## src/rtl/fa_serie.sv

```systemverilog
// Bit-serial adder/subtractor: one full adder processes operands LSB first, one bit per clock.
// Latency: N clocks from the start-capturing edge to the done pulse; busy is high for exactly those N cycles.
// Backpressure: none; start is ignored while busy and accepted in IDLE or in the DONE cycle (back-to-back).
module fa_serie #(
  parameter int N = 8
) (
  input  logic         clk,
  input  logic         reset,
  input  logic         start,
  input  logic         op,
  input  logic [N-1:0] a,
  input  logic [N-1:0] b,
  output logic [N-1:0] sum,
  output logic         c_out,
  output logic         ovf,
  output logic         busy,
  output logic         done
);

  localparam int CW = (N > 2) ? $clog2(N) : 1;

  typedef enum logic [1:0] {
    IDLE = 2'd0,
    RUN  = 2'd1,
    DONE = 2'd2
  } state_t;

  state_t         state;
  state_t         state_next;
  logic [N-1:0]   a_sh;
  logic [N-1:0]   b_sh;
  logic           op_r;
  logic           carry;
  logic [CW-1:0]  cnt;

  logic           accept;
  logic           last_bit;
  logic           b_eff;
  logic           s_bit;
  logic           c_next;

  // A new operation is taken only outside RUN; reset priority is handled by the async clear.
  assign accept   = (state != RUN) && start;
  assign last_bit = (cnt == CW'(N - 1));

  // The single full adder; subtract inverts b and seeds the carry with 1.
  assign b_eff  = b_sh[0] ^ op_r;
  assign s_bit  = a_sh[0] ^ b_eff ^ carry;
  assign c_next = (a_sh[0] & b_eff) | (a_sh[0] & carry) | (b_eff & carry);

  assign busy = (state == RUN);
  assign done = (state == DONE);

  // State register.
  always_ff @(posedge clk or posedge reset) begin
    if (reset) begin
      state <= IDLE;
    end else begin
      state <= state_next;
    end
  end

  // Next-state logic: RUN lasts exactly N cycles, DONE lasts one unless restarted.
  always_comb begin
    state_next = state;
    case (state)
      IDLE:    if (start) state_next = RUN;
      RUN:     if (last_bit) state_next = DONE;
      DONE:    state_next = start ? RUN : IDLE;
      default: state_next = IDLE;
    endcase
  end

  // Datapath: operand capture, serial add with result shifted in from the MSB end, flags on the last bit.
  always_ff @(posedge clk or posedge reset) begin
    if (reset) begin
      a_sh  <= '0;
      b_sh  <= '0;
      op_r  <= 1'b0;
      carry <= 1'b0;
      cnt   <= '0;
      sum   <= '0;
      c_out <= 1'b0;
      ovf   <= 1'b0;
    end else if (accept) begin
      a_sh  <= a;
      b_sh  <= b;
      op_r  <= op;
      carry <= op;
      cnt   <= '0;
    end else if (state == RUN) begin
      a_sh  <= a_sh >> 1;
      b_sh  <= b_sh >> 1;
      carry <= c_next;
      cnt   <= cnt + 1'b1;
      sum   <= {s_bit, sum[N-1:1]};
      if (last_bit) begin
        c_out <= c_next;
        // carry holds the carry into bit N-1 at this point
        ovf   <= carry ^ c_next;
      end
    end
  end

endmodule

```

## config.mk

```make
export PLATFORM = ihp-sg13g2
export DESIGN_NAME = fa_serie
export DESIGN_NICKNAME = d
export VERILOG_FILES = /design/src/rtl/fa_serie.sv
export SDC_FILE = /design/constraint.sdc
export NUM_CORES = 1
export LEC_CHECK = 0
export BUFFER_PORTS_ARGS = -buffer_cell sg13g2_buf_2
export CAP_MARGIN = 25
export CORE_ASPECT_RATIO = 1.25
export CORE_MARGIN = 20
export CORE_UTILIZATION = 54
export DETAILED_ROUTE_END_ITERATION = 10
export PLACE_DENSITY_LB_ADDON = 0.2
export SLEW_MARGIN = 20
export SYNTH_ARGS = -nofsm -noshare
export SYNTH_HDL_FRONTEND = slang
export SYNTH_SLANG_ARGS = --single-unit
```

## constraint.sdc

```tcl
create_clock -name clk -period 1.4 [get_ports clk]
set_clock_uncertainty 0.2 [all_clocks]
set_input_delay 0.07 -clock clk [delete_from_list [all_inputs] [get_ports clk]]
set_output_delay 0.07 -clock clk [all_outputs]
set_load 0.005 [all_outputs]
```

## ihp-sg13g2_excerpts/config.mk

```make
# From ihp-sg13g2/config.mk (excerpt)
# The design's config.mk overrides what is set with ?=.
export DONT_USE_CELLS += \
sg13g2_lgcp_1 \
sg13g2_sighold \
sg13g2_slgcp_1 \
sg13g2_dfrbp_2
export CORE_MARGIN ?= 17.5
export PLACE_DENSITY ?= 0.65
export MIN_ROUTING_LAYER    ?= Metal2
export MAX_ROUTING_LAYER    ?= Metal5
```

## ihp-sg13g2_excerpts/tech.lef

```lef
# From ihp-sg13g2/lef/sg13g2_tech.lef (excerpt)
LAYER Metal2
  TYPE ROUTING ;
  DIRECTION VERTICAL ;
  PITCH 0.48 ;
  WIDTH 0.20 ;
END Metal2
LAYER Metal3
  TYPE ROUTING ;
  DIRECTION HORIZONTAL ;
  PITCH 0.42 ;
  WIDTH 0.20 ;
END Metal3
LAYER Metal4
  TYPE ROUTING ;
  DIRECTION VERTICAL ;
  PITCH 0.48 ;
  WIDTH 0.20 ;
END Metal4
LAYER Metal5
  TYPE ROUTING ;
  DIRECTION HORIZONTAL ;
  PITCH 0.42 ;
  WIDTH 0.20 ;
END Metal5
# From ihp-sg13g2/lef/sg13g2_stdcell.lef (excerpt)
SITE CoreSite
  CLASS CORE ;
  SIZE 0.48 BY 3.78 ;
END CoreSite
```

## ihp-sg13g2_excerpts/setRC.tcl

```tcl
# From ihp-sg13g2/setRC.tcl (excerpt)
# Resistance in kohm and capacitance in pF, per um of wire. Final timing uses extracted values instead.
set_layer_rc -layer Metal2 -resistance 2.53519E-03 -capacitance 1.69121E-04
set_layer_rc -layer Metal3 -resistance 1.54329E-03 -capacitance 1.82832E-04
set_layer_rc -layer Metal4 -resistance 6.31424E-04 -capacitance 1.66454E-04
set_layer_rc -layer Metal5 -resistance 6.84051E-04 -capacitance 8.57431E-05
set_wire_rc -signal -resistance 2.07259E-03 -capacitance 1.73072E-04
set_wire_rc -clock -resistance 2.48603E-03 -capacitance 1.44812E-04
```

## ihp-sg13g2_excerpts/cells.lib

```liberty
/* Excerpt of the cell library that the flow read, with its values unchanged. It holds, for a
   selection of cell families, the type with the most instances after synthesis of run 1. Some cells
   of the worst setup path after layout of run 1 are included. Delay tables are given for some arcs
   of that path, cut to the rows and columns near its slews and loads. Other cells, attributes and
   tables are omitted. */
/* ihp-sg13g2/lib/sg13g2_stdcell_typ_1p20V_25C.lib */
library (sg13g2_stdcell_typ_1p20V_25C) {
  delay_model : table_lookup;
  capacitive_load_unit (1,pf);
  leakage_power_unit : "1pW";
  time_unit : "1ns";
  voltage_unit : "1V";
  input_threshold_pct_fall : 50;
  input_threshold_pct_rise : 50;
  nom_temperature : 25;
  nom_voltage : 1.2;
  output_threshold_pct_fall : 50;
  output_threshold_pct_rise : 50;
  slew_lower_threshold_pct_fall : 20;
  slew_lower_threshold_pct_rise : 20;
  slew_upper_threshold_pct_fall : 80;
  slew_upper_threshold_pct_rise : 80;
  operating_conditions (sg13g2_stdcell_typ_1p20V_25C) {
    process : 1;
    temperature : 25;
    voltage : 1.2;
  }
  lu_table_template (TIMING_DELAY_7x7ds1) {
    variable_1 : input_net_transition;
    variable_2 : total_output_net_capacitance;
  }
  cell (sg13g2_a21oi_1) {
    area : 9.072;
    cell_leakage_power : 114.477;
    pin (Y) {
      direction : "output";
      function : "!((A1*A2)+B1)";
      timing () {
        related_pin : "A2";
        timing_sense : negative_unate;
        timing_type : combinational;
        cell_fall (TIMING_DELAY_7x7ds1) {
          index_1 ("0.0186, 0.0966");
          index_2 ("0.001, 0.0234");
          values ( \
            "0.0437264, 0.138243", \
            "0.0725252, 0.175583" \
          );
        }
      }
    }
    pin (A1) {
      direction : "input";
      capacitance : 0.00301392;
      rise_capacitance : 0.00298592;
      fall_capacitance : 0.00304192;
    }
    pin (A2) {
      direction : "input";
      capacitance : 0.00304949;
      rise_capacitance : 0.00309582;
      fall_capacitance : 0.00300316;
    }
    pin (B1) {
      direction : "input";
      capacitance : 0.00287829;
      rise_capacitance : 0.0029488;
      fall_capacitance : 0.00280779;
    }
  }
  cell (sg13g2_buf_2) {
    area : 9.072;
    pin (X) {
      direction : "output";
      function : "A";
      timing () {
        related_pin : "A";
        timing_sense : positive_unate;
        timing_type : combinational;
        cell_rise (TIMING_DELAY_7x7ds1) {
          index_1 ("0.0186, 0.0966");
          index_2 ("0.001, 0.0468, 0.078");
          values ( \
            "0.0560683, 0.126202, 0.169967", \
            "0.0935084, 0.164723, 0.20844" \
          );
        }
      }
    }
    pin (A) {
      direction : "input";
      capacitance : 0.00261926;
      rise_capacitance : 0.002663;
      fall_capacitance : 0.00257552;
    }
  }
  cell (sg13g2_dfrbpq_1) {
    area : 48.9888;
    cell_leakage_power : 510.516;
    pin (Q) {
      direction : "output";
      function : "IQ";
    }
    pin (CLK) {
      direction : "input";
      capacitance : 0.00276968;
      rise_capacitance : 0.00296935;
      fall_capacitance : 0.00253673;
    }
    pin (D) {
      direction : "input";
      capacitance : 0.00141962;
      rise_capacitance : 0.00140953;
      fall_capacitance : 0.00142972;
    }
    pin (RESET_B) {
      direction : "input";
      capacitance : 0.00508666;
      rise_capacitance : 0.00509659;
      fall_capacitance : 0.00507838;
    }
    ff (IQ,IQN) {
      clear : "RESET_B'";
      clocked_on : "CLK";
      next_state : "D";
    }
  }
  cell (sg13g2_dlygate4sd3_1) {
    area : 16.3296;
    pin (X) {
      direction : "output";
      function : "A";
      timing () {
        related_pin : "A";
        timing_sense : positive_unate;
        timing_type : combinational;
        cell_rise (TIMING_DELAY_7x7ds1) {
          index_1 ("0.0186, 0.0966");
          index_2 ("0.001, 0.0234");
          values ( \
            "0.345051, 0.422955", \
            "0.385669, 0.463611" \
          );
        }
        cell_fall (TIMING_DELAY_7x7ds1) {
          index_1 ("0.0186, 0.0966");
          index_2 ("0.001, 0.0234");
          values ( \
            "0.35893, 0.437052", \
            "0.402075, 0.480173" \
          );
        }
      }
    }
    pin (A) {
      direction : "input";
      capacitance : 0.00150175;
      rise_capacitance : 0.00148316;
      fall_capacitance : 0.00152035;
    }
  }
  cell (sg13g2_nand2_1) {
    area : 7.2576;
    cell_leakage_power : 81.2456;
    pin (Y) {
      direction : "output";
      function : "!(A*B)";
    }
    pin (A) {
      direction : "input";
      capacitance : 0.00288593;
      rise_capacitance : 0.00292764;
      fall_capacitance : 0.00284422;
    }
    pin (B) {
      direction : "input";
      capacitance : 0.00297812;
      rise_capacitance : 0.00309603;
      fall_capacitance : 0.0028602;
    }
  }
  cell (sg13g2_o21ai_1) {
    area : 9.072;
    cell_leakage_power : 126.64;
    pin (Y) {
      direction : "output";
      function : "!((A1+A2)*B1)";
      timing () {
        related_pin : "A2";
        timing_sense : negative_unate;
        timing_type : combinational;
        cell_rise (TIMING_DELAY_7x7ds1) {
          index_1 ("0.0186, 0.0966, 0.174");
          index_2 ("0.001, 0.0234, 0.039");
          values ( \
            "0.0584838, 0.216364, 0.323736", \
            "0.0878974, 0.251992, 0.359716", \
            "0.108542, 0.286795, 0.394957" \
          );
        }
      }
    }
    pin (A1) {
      direction : "input";
      capacitance : 0.00337155;
      rise_capacitance : 0.00346418;
      fall_capacitance : 0.00327892;
    }
    pin (A2) {
      direction : "input";
      capacitance : 0.0033406;
      rise_capacitance : 0.00352754;
      fall_capacitance : 0.00315366;
    }
    pin (B1) {
      direction : "input";
      capacitance : 0.00320963;
      rise_capacitance : 0.00329962;
      fall_capacitance : 0.00311964;
    }
  }
}
```

# Use of the excerpt's cells after synthesis of run 1
[synth_cells_by_type]
columns = ["lib_cell", "n", "area_um2"]
rows = [
  ["dfrbpq_1", 33, 1616.6],
  ["o21ai_1", 22, 199.6],
  ["nand2_1", 22, 159.7],
  ["a21oi_1", 17, 154.2],
  ["buf_2", 3, 27.2],
  ["other types (16)", 54, 604.2],
  ["all cells", 151, 2761.5],
]

# Worst setup path after layout of run 1, arc by arc
# With extracted wires. A load is pins plus wire; the timer also models wire resistance, so a delay can differ from the table's value at that load.
[layout_path_start]
path_kind = "input to register"
port_arrival_ns = 0.0700
[layout_arcs]
columns = ["lib_cell", "arc", "edge_in_out", "input_wire_delay_ns", "input_transition_ns", "fanout", "load_cap_pF", "arc_delay_ns"]
rows = [
  ["dlygate4sd3_1", "A->X", "rise->rise", 0.0000, 0.0001, 1, 0.0038, 0.3452],
  ["buf_2", "A->X", "rise->rise", 0.0000, 0.0374, 8, 0.0403, 0.1249],
  ["buf_2", "A->X", "rise->rise", 0.0011, 0.0911, 7, 0.0322, 0.1391],
  ["a21oi_1", "A2->Y", "rise->fall", 0.0001, 0.0759, 1, 0.0025, 0.0714],
  ["dlygate4sd3_1", "A->X", "fall->fall", 0.0000, 0.0410, 1, 0.0046, 0.3839],
  ["o21ai_1", "A2->Y", "fall->rise", 0.0000, 0.0414, 1, 0.0018, 0.0731],
]
[layout_capture]
arrival_time_ns = 1.2090
required_ns = 1.2924
slack_ns = 0.0833

==> summary.txt, run 1 <==
Finish
  • Post-route core utilization: 0.745
  • ANT cells: 0
  • NumNets Final: 239
  • Finished Layout Cells: 224
  • Most frequent cells in the layout: buf_2, dfrbpq_1, nand2_1, o21ai_1, dlygate4sd3_1
  • Share of cells above drive strength 1: 0.214
  • Final Instance Area: 3570 um^2
  • Area grow syn2layout: 29.2%
  • Commonest non-fill, non-tap cell in the layout: buf_2

Synth
  • Top cell type's share of synthesized area: 0.585
  • Ys Warns: 1
  • Compound-gate portion of the synthesized area: 0.137
  • Synth Instances: 151
  • Mux contribution to synthesized area: 0.0723
  • Synthesized area: 2760 um^2
  • Xor/xnor share of the synthesized area: 0.0158
  • Distinct cells, synth: 21
  • Main combinational cell family by area after synthesis: simple AND/OR/NAND/NOR gates
  • Simple-gate share of the synthesized area: 0.146
  • Register bit total from synthesis: 33
  • Sequential share of the synthesized area: 0.585
  • Syn_area_per_cell: 18.3 um^2
  • Synth Net Count: 171
  • Synth area leader: dfrbpq_1
  • Synth top area cells: dfrbpq_1, mux2_1, o21ai_1

Timing
  • Final TNS setup: 0 ps
  • RSZ-0062 raised after global routing: no
  • Final Slew Violations: 0
  • Minimum clock period after layout: 1320 ps
  • WHS: 4.53 ps
  • Tcrit/Tclk final: 0.940
  • Final Hold Fails: 0
  • Max-fanout violation count: 0
  • Final worst setup slack: 83.3 ps
  • Slew @ Worst Pin: 232 ps
  • FMAX: 759 MHz
  • Max-slew headroom: 0.908
  • Final setup fails: 0

Placement
  • Post-DP HPWL: 3330 um
  • Placement Setup Slack: 166 ps
  • Count of input and output buffers: 31
  • Dpl cells: 188
  • Placed cell area: 3070 um^2
  • RePlAce Congestion: 0.495

Setup path
  • CP max stage delay: 380 ps
  • Kind of cell adding the most delay to the critical path: buffers and inverters
  • Critical path peak fanout: 8
  • CP Cell Sequence: dlygate4sd3_1 -> buf_2 -> buf_2 -> a21oi_1 -> dlygate4sd3_1 -> o21ai_1
  • CP Buf/Inv Count: 4
  • Worst Setup Start Kind: input pin
  • Worst Path Arrival: 1210 ps
  • Crit path kind: in -> reg
  • Slowest CP cell: dlygate4sd3_1
  • Crit path capture type: flop
  • Required @ worst endpoint: 1290 ps

GRT
  • Largest net degree at the start of global routing: 9
  • First-pass GRT wire length: 7420 um
  • Gr ovfl total: 0
  • Initial antenna violation count: 0
  • Vias in the first global route: 1195
  • GRT Total Usage: 0.0561

Pwr
  • Pwr/cell area: 921 nW/um^2
  • Pleak: 103 nW
  • Peak VDD IR: 7560 uV
  • Total power: 3.29 mW

CTS
  • Root Driver: buf_4
  • Clock latency on the worst-skew pair: 220 ps
  • Clk pin slew, worst setup/hold paths: 40 ps
  • Max clock buf depth: 2
  • CTS H-tree depth: 3
  • Post-CTS Setup Inserts: 0
  • Clock Sinks: 33
  • Cts bufs inserted: 9
  • CTS tree: built

Floorplanning
  • Floorplan core area: 4790 um^2
  • I/O pin cnt: 32
  • Row cnt: 20
  • Die X: 104 um
  • Tap cells: 0
  • Starting Density: 0.577
  • Die height: 120 um
  • Die area: 12500 um^2

Hold path
  • Hold Path Class: in -> async

Detailed routing
  • Routed wire length: 4580 um
  • Vias after detailed routing: 1221
  • DR WL/cell: 20.5 um
  • Post-route ant nets: 0
  • DRT iter0 DRCs: 53
  • First-pass iteration count of the detailed router: 4
  • DRC Markers: 0
  • Routed vias/inst: 5.45

Job
  • MaxCap Viol Count: 0

Status
  • Outcome: completed
-- layer usage --
metal   track usage  wire, um
Metal2        0.163      2710
Metal3       0.0740      1740
Metal4            0       134
Metal5            0         0
-- state kept, by name, summed over array words and instances (netlist names) --
name   cells
a_sh       8
b_sh       8
c_out      1
carry      1
cnt        3
op_r       1
ovf        1
state      2
sum        8
-- cells in the mapped netlist --
master,n
nand2b_2,1
inv_2,1
and2_1,1
a21oi_1,17
buf_2,3
o21ai_1,22
nand2_1,22
nor2_1,5
inv_1,3
buf_8,1
a21o_1,1
nand3_1,2
nor2b_1,15
nand4_1,1
mux2_1,11
a22oi_1,1
xnor2_1,3
dfrbpq_1,33
nand2b_1,2
buf_1,5
inv_4,1
-- cell type report --
type / instances / area (um^2)
clock inverter: 7 / 38.1
multi-input combinational: 104 / 1020
clock buffer: 9 / 131
fill: 204 / 1220
timing repair buffer: 66 / 726
inverter: 5 / 34.5
sequential: 33 / 1620
-- path summary, 6_finish.rpt --
| path | start | to | slack [ps] | cells past startpoint |
|---|---|---|---|---|
| max reg2reg | state[1] | c_out | 210 | 5 |
| max | start | b_sh[2] | 80 | 6 |
| min | reset | b_sh[4] | 5 | 2 |
| min in group clk | a_sh[1] | a_sh[0] | 80 | 2 |
| max in group asynchronous | reset | sum[6] | 650 | 4 |
| min reg2reg | a_sh[1] | a_sh[0] | 80 | 2 |
-- what timing repair did --
action                                  in CTS  in global routing
hold buffers                                20                  0
endpoints found under the setup margin       0                  2
gates resized for setup                      0                  3
hold endpoints to repair                    19                  0
-- cells by family (layout without fill, tap and decap cells) --
group | after synthesis | in the layout
buffers and inverters | 14 | 87
AOI/OAI and AO/OA | 41 | 41
xor gates and xnor gates | 3 | 3
and+or+nand+nor | 49 | 49
DFF | 33 | 33
muxes | 11 | 11
-- where the power goes --
group          internal [mW]  total (mW)  switching, mW
clock network          0.250       0.481          0.231
registers               1.81        1.96          0.156
logic                  0.468       0.844          0.376
total                   2.53        3.29          0.763
Power figures use the tool's default switching activity.
==> inputs of run 2 (changes only) <==
--- a/config.mk
+++ b/config.mk
@@ -10,6 +10,7 @@
 export CORE_ASPECT_RATIO = 1.25
 export CORE_MARGIN = 20
 export CORE_UTILIZATION = 54
+export CTS_BUF_LIST = sg13g2_buf_16
 export DETAILED_ROUTE_END_ITERATION = 10
 export PLACE_DENSITY_LB_ADDON = 0.2
 export SLEW_MARGIN = 20
==> run 2 against run 1 <==
Net effect: fmax up 1.5%; non-clock buffer count is 1 lower; utilization rose by 5.3 points; power is 25% higher; first-iteration DRC count rose by 1.9%; global-route usage is 0.085 points higher; worst hold slack better by 45 ps; setup slack better by 19 ps; highest routed layer unchanged; sequential cell count did not move; clock power rose to 2.7 times the previous value; die area unchanged; largest power group unchanged; critical path type is now reg -> out.
==> summary.txt, run 2 (synthesized netlist as in run 1, its figures left out) <==
Timing
  • Max-fanout violation count: 0 (unchanged)
  • FMAX: 771 MHz (+1.5%)
  • Slew @ Worst Pin: 237 ps (+5.56 ps)
  • Max-slew headroom: 0.905 (-0.00222)
  • Final TNS setup: 0 ps (unchanged)
  • Final Hold Fails: 0 (unchanged)
  • Final worst setup slack: 102 ps (+19.1 ps)
  • Final Slew Violations: 0 (unchanged)
  • RSZ-0062 raised after global routing: no
  • Final setup fails: 0 (unchanged)
  • Minimum clock period after layout: 1300 ps (-19.1 ps)
  • WHS: 50.0 ps (+45.5 ps)
  • Tcrit/Tclk final: 0.927 (-0.0137)

Placement
  • Placed cell area: 3070 um^2 (unchanged)
  • Count of input and output buffers: 31 (unchanged)
  • Post-DP HPWL: 3330 um (unchanged)
  • Placement Setup Slack: 166 ps (unchanged)
  • RePlAce Congestion: 0.495 (unchanged)

Setup path
  • Crit path capture type: output pin
  • Critical path peak fanout: 8 (unchanged)
  • Worst Setup Start Kind: flop
  • Required @ worst endpoint: 1130 ps (-160 ps)
  • Worst Path Arrival: 1030 ps (-180 ps)
  • Worst R2R Start: state[1]
  • Crit path kind: reg -> out
  • Crit path from: state[1]

Floorplanning
  • Starting Density: 0.577 (unchanged)
  • Floorplan core area: 4790 um^2 (unchanged)
  • Die X: 104 um (unchanged)
  • I/O pin cnt: 32 (unchanged)
  • Row cnt: 20 (unchanged)
  • Die height: 120 um (unchanged)
  • Die area: 12500 um^2 (unchanged)
  • Tap cells: 0 (unchanged)

CTS
  • Post-CTS Setup Inserts: 0 (unchanged)
  • Clk pin slew, worst setup/hold paths: 20 ps (-20 ps)
  • Cts bufs inserted: 9 (unchanged)
  • Clock Sinks: 33 (unchanged)
  • Max clock buf depth: 2 (unchanged)
  • CTS tree: built
  • CTS H-tree depth: 3 (unchanged)
  • Post-CTS Resized: 0 (unchanged)
  • Clock latency on the worst-skew pair: 160 ps (-60 ps)
  • Root Driver: buf_16

Finish
  • Share of cells above drive strength 1: 0.202 (-0.0125)
  • Area grow syn2layout: 38.5%
  • Largest registers: a_sh: 8 flops, b_sh: 8 flops, sum: 8 flops
  • Register Area: 1620 um^2 (unchanged)
  • Multi-input logic area: 1020 um^2 (unchanged)
  • NumNets Final: 238 (-0.42%)
  • ANT cells: 0 (unchanged)
  • Final Instance Area: 3820 um^2 (+7.2%)
  • Most frequent cells in the layout: dfrbpq_1, buf_2, nand2_1, o21ai_1, dlygate4sd3_1
  • Number of fill cells: 175 (-14%)

GRT
  • First-pass GRT wire length: 7580 um (+2.1%)
  • Metal4 Use GR: 0 (unchanged)
  • Metal3 usage: 0.0737 (-0.000291)
  • Global routing's busiest layer: Metal2
  • Vias in the first global route: 1196 (+0.084%)
  • Initial antenna violation count: 0 (unchanged)
  • Largest net degree at the start of global routing: 9 (unchanged)
  • GRT Total Usage: 0.0569 (+0.000847)
  • GRT Metal2 Usage: 0.168 (+0.00440)
  • Gr ovfl total: 0 (unchanged)

Detailed routing
  • First-pass iteration count of the detailed router: 4 (unchanged)
  • Post-route ant nets: 0 (unchanged)
  • Vias after detailed routing: 1213 (-0.66%)
  • DRT iter0 DRCs: 54 (+1.9%)
  • DRC Markers: 0 (unchanged)
  • DR WL/cell: 20.9 um (+2.2%)
  • Routed vias/inst: 5.44 (-0.21%)
  • Routed wire length: 4660 um (+1.7%)

Hold path
  • Min-delay src: start
  • Hold Path Class: in -> reg

Status
  • Outcome: completed

Pwr
  • Clock share of power: 0.313 (+0.167)
  • Pint: 3.22 mW (+28%)
  • Sw Pwr: 0.874 mW (+15%)
  • Pleak: 97.9 nW (-4.9%)
  • Sequential power share: 0.482 (-0.115)
  • Comb pwr share: 0.205 (-0.052)
  • Peak VDD IR: 12100 uV (+60%)
  • Switching Share: 0.213 (-0.0186)
  • Pwr/cell area: 1070 nW/um^2 (+16%)

Job
  • MaxCap Viol Count: 0 (unchanged)
run 2: changes by cell type in the layout (fill, tap and decap cells not counted):
cell / change
buf_1: +3
buf_16: +9
buf_2: -3
buf_4: -9
dlygate4sd3_1: -1
run 2: metal layers:
layer | part of all wire | vias up | routed length (um)
Metal1 | - | 674 | -
Metal2 | 0.62 | 527 | 2880
Metal3 | 0.37 | 12 | 1720
Metal4 | 0.014 | 0 | 63
Metal5 | 0 | - | 0
run 2: what timing repair did:
action | CTS | global route
endpoints found under the hold margin | 17 | 0
setup endpoints to repair | 0 | 0
hold buffers | 19 | 0
run 2: layout make-up:
type                    count  share of cell area
clock buffers               9               0.107
clock inverters             7             0.00996
inverters                   5             0.00901
multi-input cells         104               0.268
flip-flops and latches     33               0.423
repair buffers             65               0.184
run 2: path summary, 6_finish.rpt:
check / end / slack [ps] / cells past startpoint
setup / recovery: busy / 100 / 5
hold / removal: cnt[0] / 50 / 3
setup reg to reg: b_sh[5] / 170 / 6
hold reg to reg: b_sh[4] / 80 / 2
max in group asynchronous: ovf / 580 / 4
min in group asynchronous: b_sh[4] / 70 / 2
run 2: power groups by stage:
stage | registers (mW) | clock network, mW | logic, mW
after detailed placement | 1.98 | 0 | 0.799
after CTS | 1.97 | 1.30 | 0.845
final | 1.97 | 1.28 | 0.840
after global routing | 2.01 | 1.34 | 0.931
after floorplan | 1.94 | 0 | 0.586
after global placement | 1.97 | 0 | 0.776
run 2: per-stage QoR:
step	power (mW)	util	std cells
6_report	4.10	0.798	223
3_5_place_dp	2.78	0.641	188
4_1_cts	4.12	0.798	223
3_3_place_gp	2.74	0.641	188
5_1_grt	4.27	0.798	223
2_1_floorplan	2.53	-	151
run 2: worst max-delay path, stage by stage, from the launching register on:
cell and delay (ps):
dfrbpq_1 180, nand2b_2 190, inv_4 50, buf_1 150, buf_1 180, buf_2 110
